### config.mk
export PLATFORM = ihp-sg13g2
export DESIGN_NAME = switch_port_tx
export DESIGN_NICKNAME = d
export VERILOG_FILES = /design/src/rtl/chiplet_types_pkg.sv /design/src/rtl/tx_vc_fifo.sv /design/src/rtl/switch_port_tx.sv
export SDC_FILE = /design/constraint.sdc
export NUM_CORES = 1
export LEC_CHECK = 0
export BUFFER_PORTS_ARGS = -buffer_cell sg13g2_buf_2
export CAP_MARGIN = 20
export CORE_MARGIN = 20
export CORE_UTILIZATION = 60
export CTS_CLUSTER_DIAMETER = 80
export DETAILED_ROUTE_END_ITERATION = 8
export GPL_TIMING_DRIVEN = 1
export PLACE_DENSITY = 0.82
export SETUP_SLACK_MARGIN = 0.02
export SYNTH_ARGS = -nofsm -noshare
export SYNTH_HDL_FRONTEND = slang
export SYNTH_SLANG_ARGS = --single-unit
### constraint.sdc
create_clock -name clk -period 3.6 [get_ports clk]
set_input_delay 0.36 -clock clk [delete_from_list [all_inputs] [get_ports clk]]
set_output_delay 0.36 -clock clk [all_outputs]
set_load 0.02 [all_outputs]
### src/rtl/chiplet_types_pkg.sv
// rtl/chiplet_types_pkg.sv - shared flit, queue-entry and transmitter state types
package chiplet_types_pkg;

    localparam int VC_W      = 2;
    localparam int DEST_W    = 4;
    localparam int PAYLOAD_W = 32;

    typedef struct packed {
        logic [DEST_W-1:0] dest;
        logic [VC_W-1:0]   vc;
    } flit_meta_t;

    typedef struct packed {
        flit_meta_t             metadata;
        logic [PAYLOAD_W-1:0]   payload;
    } flit_t;

    // One queued flit plus its end-of-packet marker
    typedef struct packed {
        flit_t flit;
        logic  last;
    } tx_entry_t;

    typedef enum logic {
        TX_IDLE,
        TX_LOCKED
    } tx_state_t;

endpackage

### src/rtl/tx_vc_fifo.sv
// rtl/tx_vc_fifo.sv - per-VC synchronous queue of flits with last markers
module tx_vc_fifo
    import chiplet_types_pkg::*;
#(
    parameter int DEPTH = 4
) (
    input  logic                     clk,
    input  logic                     rst,
    input  logic                     push,
    input  tx_entry_t                push_data,
    input  logic                     pop,
    output tx_entry_t                head,
    output logic                     full,
    output logic                     empty,
    output logic [$clog2(DEPTH):0]   count
);

    localparam int AW = $clog2(DEPTH);

    tx_entry_t         mem [DEPTH];
    logic [AW-1:0]     wr_ptr;
    logic [AW-1:0]     rd_ptr;
    logic              do_push;
    logic              do_pop;

    assign full    = (count == (AW+1)'(DEPTH));
    assign empty   = (count == '0);
    assign do_push = push && !full;
    assign do_pop  = pop && !empty;
    assign head    = mem[rd_ptr];

    // Storage needs no reset: a slot is only read after it has been written
    always_ff @(posedge clk) begin
        if (do_push) begin
            mem[wr_ptr] <= push_data;
        end
    end

    // Pointers wrap naturally because DEPTH is a power of two
    always_ff @(posedge clk) begin
        if (rst) begin
            wr_ptr <= '0;
            rd_ptr <= '0;
            count  <= '0;
        end else begin
            if (do_push) begin
                wr_ptr <= wr_ptr + AW'(1);
            end
            if (do_pop) begin
                rd_ptr <= rd_ptr + AW'(1);
            end
            case ({do_push, do_pop})
                2'b10:   count <= count + (AW+1)'(1);
                2'b01:   count <= count - (AW+1)'(1);
                default: count <= count;
            endcase
        end
    end

endmodule

### src/rtl/switch_port_tx.sv
// rtl/switch_port_tx.sv - credit-based per-VC transmitter feeding one switch ingress port
module switch_port_tx
    import chiplet_types_pkg::*;
#(
    parameter int NUM_VCS     = 2,
    parameter int BUFFER_SIZE = 8,
    parameter int FIFO_DEPTH  = 4
) (
    input  logic                                            clk,
    input  logic                                            rst,
    input  logic                                            host_valid,
    input  flit_t                                           host_flit,
    input  logic                                            host_last,
    output logic                                            host_ready,
    input  logic [NUM_VCS-1:0]                              credit_return,
    output logic                                            data_ready_out,
    output flit_t                                           flit_out,
    output logic [NUM_VCS-1:0][$clog2(BUFFER_SIZE+1)-1:0]   credits,
    output logic                                            credit_err,
    output logic                                            busy
);

    localparam int CW    = $clog2(BUFFER_SIZE + 1);
    localparam int VW    = (NUM_VCS > 1) ? $clog2(NUM_VCS) : 1;
    localparam int CNT_W = $clog2(FIFO_DEPTH) + 1;

    tx_state_t          state;
    logic [VW-1:0]      lock_vc;
    logic [VW-1:0]      rr_ptr;

    logic [NUM_VCS-1:0] fifo_full;
    logic [NUM_VCS-1:0] fifo_empty;
    logic [NUM_VCS-1:0] push;
    logic [NUM_VCS-1:0] pop;
    logic [NUM_VCS-1:0] eligible;
    logic [NUM_VCS-1:0] credit_over;
    logic [CNT_W-1:0]   fifo_count [NUM_VCS];
    tx_entry_t          fifo_head  [NUM_VCS];

    tx_entry_t          host_entry;
    logic [VW-1:0]      host_vc;
    logic               host_vc_ok;

    logic               pick_found;
    logic [VW-1:0]      pick_vc;
    logic               send;
    logic [VW-1:0]      send_vc;
    tx_entry_t          send_entry;

    assign host_entry = {host_flit, host_last};
    assign host_vc    = host_flit.metadata.vc[VW-1:0];
    assign host_vc_ok = int'(host_flit.metadata.vc) < NUM_VCS;
    assign host_ready = host_vc_ok && !fifo_full[host_vc];

    for (genvar v = 0; v < NUM_VCS; v++) begin : g_vc
        assign push[v]        = host_valid && host_ready && (host_vc == VW'(v));
        assign pop[v]         = send && (send_vc == VW'(v));
        assign eligible[v]    = !fifo_empty[v] && (credits[v] != '0);
        assign credit_over[v] = credit_return[v] && !pop[v] && (credits[v] == CW'(BUFFER_SIZE));

        tx_vc_fifo #(
            .DEPTH (FIFO_DEPTH)
        ) u_fifo (
            .clk       (clk),
            .rst       (rst),
            .push      (push[v]),
            .push_data (host_entry),
            .pop       (pop[v]),
            .head      (fifo_head[v]),
            .full      (fifo_full[v]),
            .empty     (fifo_empty[v]),
            .count     (fifo_count[v])
        );
    end

    // Round-robin search starting one past the last VC that won arbitration
    always_comb begin
        logic [VW-1:0] cand;
        pick_found = 1'b0;
        pick_vc    = rr_ptr;
        cand       = '0;
        for (int i = 1; i <= NUM_VCS; i++) begin
            cand = VW'((int'(rr_ptr) + i) % NUM_VCS);
            if (!pick_found && eligible[cand]) begin
                pick_found = 1'b1;
                pick_vc    = cand;
            end
        end
    end

    // While a packet is open only its own VC may send; otherwise arbitration decides
    always_comb begin
        send    = 1'b0;
        send_vc = lock_vc;
        if (state == TX_LOCKED) begin
            send    = eligible[lock_vc];
            send_vc = lock_vc;
        end else begin
            send    = pick_found;
            send_vc = pick_vc;
        end
    end

    assign send_entry = fifo_head[send_vc];

    // Packet-lock FSM with registered output stage
    always_ff @(posedge clk) begin
        if (rst) begin
            state          <= TX_IDLE;
            lock_vc        <= '0;
            rr_ptr         <= VW'(NUM_VCS - 1);
            data_ready_out <= 1'b0;
            flit_out       <= '0;
        end else begin
            data_ready_out <= send;
            if (send) begin
                flit_out <= send_entry.flit;
            end
            case (state)
                TX_IDLE: begin
                    if (send) begin
                        rr_ptr <= send_vc;
                        if (!send_entry.last) begin
                            state   <= TX_LOCKED;
                            lock_vc <= send_vc;
                        end
                    end
                end
                TX_LOCKED: begin
                    if (send && send_entry.last) begin
                        state <= TX_IDLE;
                    end
                end
                default: state <= TX_IDLE;
            endcase
        end
    end

    // Credit counters: a send and a return on the same edge cancel out
    always_ff @(posedge clk) begin
        if (rst) begin
            for (int v = 0; v < NUM_VCS; v++) begin
                credits[v] <= CW'(BUFFER_SIZE);
            end
        end else begin
            for (int v = 0; v < NUM_VCS; v++) begin
                if (pop[v] && !credit_return[v]) begin
                    credits[v] <= credits[v] - CW'(1);
                end else if (!pop[v] && credit_return[v] && !credit_over[v]) begin
                    credits[v] <= credits[v] + CW'(1);
                end
            end
        end
    end

    // Sticky flag for a credit returned into an already-full counter
    always_ff @(posedge clk) begin
        if (rst) begin
            credit_err <= 1'b0;
        end else if (|credit_over) begin
            credit_err <= 1'b1;
        end
    end

    // Activity indication
    always_comb begin
        busy = (state == TX_LOCKED) || data_ready_out;
        for (int v = 0; v < NUM_VCS; v++) begin
            if (fifo_count[v] != '0) begin
                busy = 1'b1;
            end
        end
    end

endmodule

==> results of run 1 <==
-- synthesized netlist by cell type, types with 14 or more instances --
library cell / number
buf_2: 40
and2_1: 56
nor2_1: 65
buf_8: 15
mux4_1: 78
mux2_1: 315
nor2b_1: 14
buf_1: 57
nor3_1: 35
a21oi_1: 16
buf_4: 27
a221oi_1: 39
dfrbpq_1: 381
-- final timing paths --
check | start | end | slack, ns | depth (start not counted)
worst max-delay path | g_vc[1].u_fifo.count[2] | flit_out[19] | 1.66 | 8
worst min-delay path | rst | g_vc[1].u_fifo.count[2] | 0.26 | 3
worst min register to register | g_vc[0].u_fifo.mem[2][34] | g_vc[0].u_fifo.mem[2][34] | 0.27 | 1
worst max register to register | g_vc[1].u_fifo.count[2] | flit_out[19] | 1.66 | 8
-- area by class of cell --
class                      count  area, µm²  area share, %
clock buffer                  57       2390           6.40
sequential                   381      18700           50.0
inverter                       5       27.2         0.0728
tie                          381       2770           7.40
clock inverter                 2       12.7         0.0340
multi-input combinational    712      11900           31.8
timing repair buffer         198       1610           4.31
-- cell usage in the layout, fill, tap and decap left out, drive strengths merged --
master	n
and3	3
or4	4
nor4	2
a22oi	7
nor2	67
buf	255
nor2b	14
or3	3
a221oi	39
xor2	2
nor3	48
a21oi	17
or2	5
xnor2	5
nand2b	9
mux4	78
inv	7
and2	56
nand3b	4
a21o	2
o21ai	7
dfrbpq	381
tiehi	381
nand3	12
nand2	13
mux2	315
-- power groups by stage --
stage | Clock, mW | Sequential [mW] | Combinational [mW]
floorplan | 0 | 7.37 | 2.76
global placement | 0 | 7.43 | 3.19
detailed placement | 0 | 7.46 | 3.26
CTS | 3.30 | 7.42 | 3.30
global route | 3.43 | 7.48 | 3.57
finish | 3.28 | 7.41 | 3.29
-- sequential cells by signal (all words and copies together), names as in the netlist, named ones only --
signal              count
g_vc.u_fifo.mem       312
flit_out               38
credits                 8
g_vc.u_fifo.count       6
g_vc.u_fifo.rd_ptr      4
g_vc.u_fifo.wr_ptr      4
credit_err              1
data_ready_out          1
lock_vc                 1
rr_ptr                  1
state                   1
-- layer usage --
| metal | vias up | part of all wire (%) |
|---|---|---|
| Metal5 | - | 0 |
| Metal1 | 5491 | - |
| Metal3 | 112 | 46 |
| Metal2 | 4779 | 52 |
| Metal4 | 0 | 1.4 |
-- worst reg2reg max path, stage delays in order, from the launching register on --
cell and delay [ns]:
dfrbpq_1 0.27, or3_1 0.19, a22oi_1 0.16, nor3_2 0.27
buf_1 0.21, buf_1 0.24, buf_1 0.25, nor2_1 0.09
nor3_1 0.11
-- stage by stage --
stage	setup slack, ns	utilization, %	cells	hold slack [ns]	cell area, µm²
final	1.66	71.1	1736	0.264	37400
after global routing	1.48	71.1	1736	0.245	37400
after CTS	1.64	71.1	1736	0.233	37400
after detailed placement	1.57	66.5	1677	0.267	35000
after global placement	1.64	66.5	1677	0.263	35000
after floorplan	2.23	-	1627	0.254	35100
-- cell families (layout without fill, tap and decap cells) --
logic type	after synthesis	after routing
buffers and inverters	153	262
AOI/OAI and AO/OA	72	72
muxes	393	393
other	1	381
xor gates and xnor gates	7	7
DFF	381	381
and+or+nand+nor	240	240
==> results by group, run 1 <==
Setup path
  • WP data required: between 3 and 4 ns
  • Crit start category: register
  • Crit. End Element: register
  • Worst path top cell family by delay: buffers and inverters
  • CP dominant cell by count: buf_1
  • Slowest cell on crit path: dfrbpq_1
  • Crit Path Max Fanout: 8
  • Slowest stage delay, CP: around 0.27 ns
  • Crit path DAT: about 2.1 ns
  • Worst-path cell chain: or3_1 > a22oi_1 > nor3_2 > buf_1 > buf_1 > buf_1 > nor2_1 > nor3_1
  • Buf+Inv Stages, Crit Path: 3
  • CP Class: register to register

Clock network
  • Worst-skew pair later-pin latency: roughly 0.32 ns
  • Clock buffer depth: 3
  • Hold Buf Count CTS: 0
  • H-tree levels: 3
  • CTS tree: built
  • Clock root buffer: buf_8
  • Clock slew seen by the registers of the worst setup and hold paths: 0.03 ns
  • Sink Count: 381
  • Post-CTS sizing: 0
  • CTS Buf Count: 57
  • Post-CTS Setup Inserts: 0

Pwr
  • Leakage: 1220 nW
  • Switching share of power: a little under a quarter
  • Pint: around 11 mW
  • Power Density: ~370 nW/µm²
  • Combinational share of power: between 20% and 30%
  • Max VDD drop: 3510 µV
  • Clock Power Share: a little under a quarter
  • Sequential power share: a little over half
  • Switching power: roughly 3.2 mW
  • Overall power: ~14 mW

Routing
  • DR DRC count: 0
  • Number of routed nets with antenna violations: 0
  • Vias: roughly 10,000
  • Starting DRT DRC Count: 439
  • Routed wl Metal3: approximately 25 mm
  • Post-DR wirelength/cell: about 31 µm
  • Vias per cell: between 5 and 6
  • Detailed-routing wirelength on Metal2: roughly 28 mm
  • Final wirelength: roughly 54 mm
  • Metal4 Routed Length: approximately 740 µm
  • 1st-pass router iterations: 4

Synth
  • Area share of xor/xnor cells in the synthesized design: less than 1%
  • Post-synthesis compound-gate area fraction: under 10%
  • Yosys reg bits: 381
  • Largest family of logic cells by synthesized area: multiplexers
  • Post-synthesis mux area share: between 20% and 30%
  • Main synth FF type: dfrbpq_1
  • Synth Instances: 1,247
  • Synth unique cells: 36
  • Leading area contributor after synthesis: dfrbpq_1
  • Post-synthesis simple-gate area fraction: 6.85%
  • Yosys Warn Count: 1
  • Synth top area cells: dfrbpq_1 (58%), mux2_1 (18%), mux4_1 (9.2%)
  • Mapped Area: 32,400 µm²
  • Mapped Avg Cell Area: around 26 µm²
  • Sequential area share after synthesis: between 50% and 60%
  • Yosys top cell area share: 57.7%

Cells and area
  • Layout area overhead: 15.4%
  • Share of cells above drive strength 1: roughly 10%
  • Diode count: 0
  • Filler cells: ~2,100
  • Final #Nets: between 1,500 and 2,000

Placed design
  • # port buffers: 93
  • Gpl congestion: between 0.4 and 0.5
  • Hpwl dp: 40.2 mm

STA
  • RSZ-0062 raised after global routing: false
  • Tightest Pin Transition: ~0.43 ns
  • Fin crit share: between 50% and 60%
  • Slew HR: between 80% and 90%
  • # setup viols final: 0
  • Max Clk Rate: just over 500 MHz
  • Final Critical Period: ~1.9 ns
  • Slew Viols, Final: 0
  • Setup_tns: 0 ns
  • Layout Skew: roughly 0.010 ns
  • Max-fanout violation count: 0
  • Endpoints failing hold: 0

Run
  • Number of max-cap violations: 0

GRT
  • Busiest grt layer: Metal2
  • Initial antenna violation count: 0
  • Metal3 usage: between 10% and 20%
  • First-pass GRT wire length: a little over 80 mm
  • Metal4 Use GR: less than 1%
  • Metal2 global-route usage: 22.7%
  • Vias in the first global route: 11,400
  • Total track usage: around a tenth
  • Largest net degree at the start of global routing: 9
  • Gr ovfl total: 0

Floorplan
  • Initial Util: a little over 60%
  • # Taps: 0
  • Row cnt: 60
  • Die Ht: ~270 µm
  • Die area: approximately 74,000 µm²
  • I/O pin cnt: 94
  • Core area: ~53,000 µm²
  • Die width: between 200 and 300 µm

Min path
  • Worst hold path class: input port to register

Status
  • Outcome: finished clean
Note: power is estimated with default switching activity, not from simulation.
==> run 2: changes to the inputs <==
Clock period 3.6 ns to 1.99 ns, I/O delays scaled along.
==> run 2 against run 1 <==
Compared with the run above: critical endpoint is now flit_out[34]; via count rose by 1.9%; flip-flop and latch count is the same; non-clock buffer count grew 21; combinational power rose by 84%; clock skew rose by 0.00080 ns; sequential power increased by 81%; wire length rose by 1.6%; largest power group unchanged; worst hold slack got worse by 0.23 ns; core utilization increased by 0.49 points; largest cell class unchanged; sequential share of layout area shrank 0.34 points; first-iteration DRC count up 7.5%.
==> results by group, run 2 (synthesized netlist as in run 1, its figures left out) <==
Clock network
  • Sink Count: about 380
  • CTS tree: built
  • Worst-skew pair later-pin latency: approximately 0.33 ns
  • Clock buffer depth: 3
  • Post-CTS Setup Inserts: 0
  • Hold Buf Count CTS: 0
  • CTS Buf Count: 57
  • Post-CTS sizing: 0
  • Clock slew seen by the registers of the worst setup and hold paths: roughly 0.030 ns
  • Clock root buffer: buf_8
  • H-tree levels: 3

Setup path
  • WP data required: between 2 and 2.5 ns
  • Slowest cell on crit path: or3_1
  • Register-to-register setup slack: between 0.2 and 0.25 ns
  • Crit Path Max Fanout: 8
  • CP Class: register to register
  • Worst path top cell family by delay: simple AND/OR/NAND/NOR gates
  • Crit start category: register
  • Crit. End Element: register
  • CP dominant cell by count: buf_1
  • Buf+Inv Stages, Crit Path: 2
  • Slowest stage delay, CP: roughly 0.30 ns
  • Crit path DAT: between 1.5 and 2 ns
  • Worst-path cell chain: or4_1 > a22oi_1 > or3_1 > buf_1 > buf_1 > a221oi_1 > nor3_1

Cells and area
  • Area of the multi-input gates: 11,900 µm²
  • Final core utilization: 71.6%
  • Share of cells above drive strength 1: 11.6%
  • Layout area overhead: 16.2%
  • Diode count: 0
  • Filler cells: roughly 2,100
  • Largest registers: g_vc.u_fifo.mem: 312 flops, flit_out: 38 flops, credits: 8 flops
  • Final #Nets: between 1,500 and 2,000
  • Most frequent cells in the layout: dfrbpq_1 (381), tiehi (381), mux2_1 (315)
  • Max FFs per register: 312
  • Reg area: roughly 19,000 µm²
  • Top reg by flops: g_vc.u_fifo.mem

Placed design
  • Hpwl dp: 41.0 mm
  • Gpl congestion: ~0.48
  • # port buffers: a little over 90

STA
  • Endpoints failing hold: 0
  • # setup viols final: 0
  • RSZ-0062 raised after global routing: false
  • Hold_ws: between 0.03 and 0.04 ns
  • Slew Viols, Final: 0
  • Tightest Pin Transition: approximately 0.42 ns
  • Slew HR: approximately 83%
  • Setup_tns: 0 ns
  • Max-fanout violation count: 0
  • Fin crit share: roughly 88%
  • Final Critical Period: approximately 1.7 ns
  • Layout Skew: between 0.01 and 0.015 ns
  • Max Clk Rate: 572 MHz

Routing
  • Top Layer Used: Metal4
  • DR DRC count: 0
  • Vias: 10,600
  • Routed wl Metal3: ~25 mm
  • 1st-pass router iterations: 4
  • Metal4 Routed Length: ~730 µm
  • Post-DR wirelength/cell: around 31 µm
  • Starting DRT DRC Count: approximately 470
  • Vias per cell: roughly 6
  • Number of routed nets with antenna violations: 0
  • Detailed-routing wirelength on Metal2: ~29 mm
  • Final wirelength: 55.0 mm

Pwr
  • Leakage: 1220 nW
  • Max VDD drop: approximately 11,000 µV
  • Power Density: about 680 nW/µm²
  • Overall power: ~25 mW

Floorplan
  • Die Ht: between 200 and 300 µm
  • Die width: approximately 270 µm
  • Core area: 52,600 µm²
  • Initial Util: between 60% and 70%
  • # Taps: 0
  • Row cnt: 60
  • Die area: 74,100 µm²
  • I/O pin cnt: 94

GRT
  • First-pass GRT wire length: 84.6 mm
  • Total track usage: under 10%
  • Initial antenna violation count: 0
  • Largest net degree at the start of global routing: 9
  • Vias in the first global route: about 12,000
  • Gr ovfl total: 0

Min path
  • Worst hold path class: input port to register

Run
  • Number of max-cap violations: 0

Status
  • Outcome: finished clean
-- run 2: final timing paths --
check                                 start                        end  cells after the start
hold reg to reg   g_vc[0].u_fifo.mem[1][34]  g_vc[0].u_fifo.mem[1][34]                      1
setup reg to reg                 credits[7]               flit_out[34]                      7
hold / removal                          rst                 credit_err                      2
setup / recovery                 credits[7]               flit_out[34]                      7
-- run 2: layer usage --
metal   GRT usage, %  vias up
Metal1             -     5531
Metal2          23.7     4934
Metal3          15.9      115
Metal4        0.0466        0
Metal5             0        -
-- run 2: cell type report --
type                       count  area share (%)
sequential                   381            49.6
inverter                       5          0.0723
timing repair buffer         219            4.94
tie                          381            7.35
clock buffer                  58            6.41
multi-input combinational    712            31.6
-- run 2: where the power goes --
group | switching, mW | internal [mW]
Combinational | 2.96 | 3.08
Sequential | 0.705 | 12.7
Clock | 2.14 | 3.86
-- run 2: worst reg2reg max path, stage delays in order (launching register included) --
cell and delay [ns]:
dfrbpq_1 0.23, or4_1 0.29, a22oi_1 0.20, or3_1 0.30
buf_1 0.21, buf_1 0.17, a221oi_1 0.07, nor3_1 0.13
-- run 2: through the flow --
| stage | setup WS (ns) | instances | cell area (µm²) |
|---|---|---|---|
| 6_report | 0.243 | 1756 | 37600 |
| 5_1_grt | 0.124 | 1756 | 37600 |
| 4_1_cts | 0.262 | 1756 | 37600 |
| 3_5_place_dp | 0.299 | 1698 | 35200 |
| 3_3_place_gp | 0.389 | 1698 | 35200 |
| 2_1_floorplan | 0.622 | 1627 | 35100 |
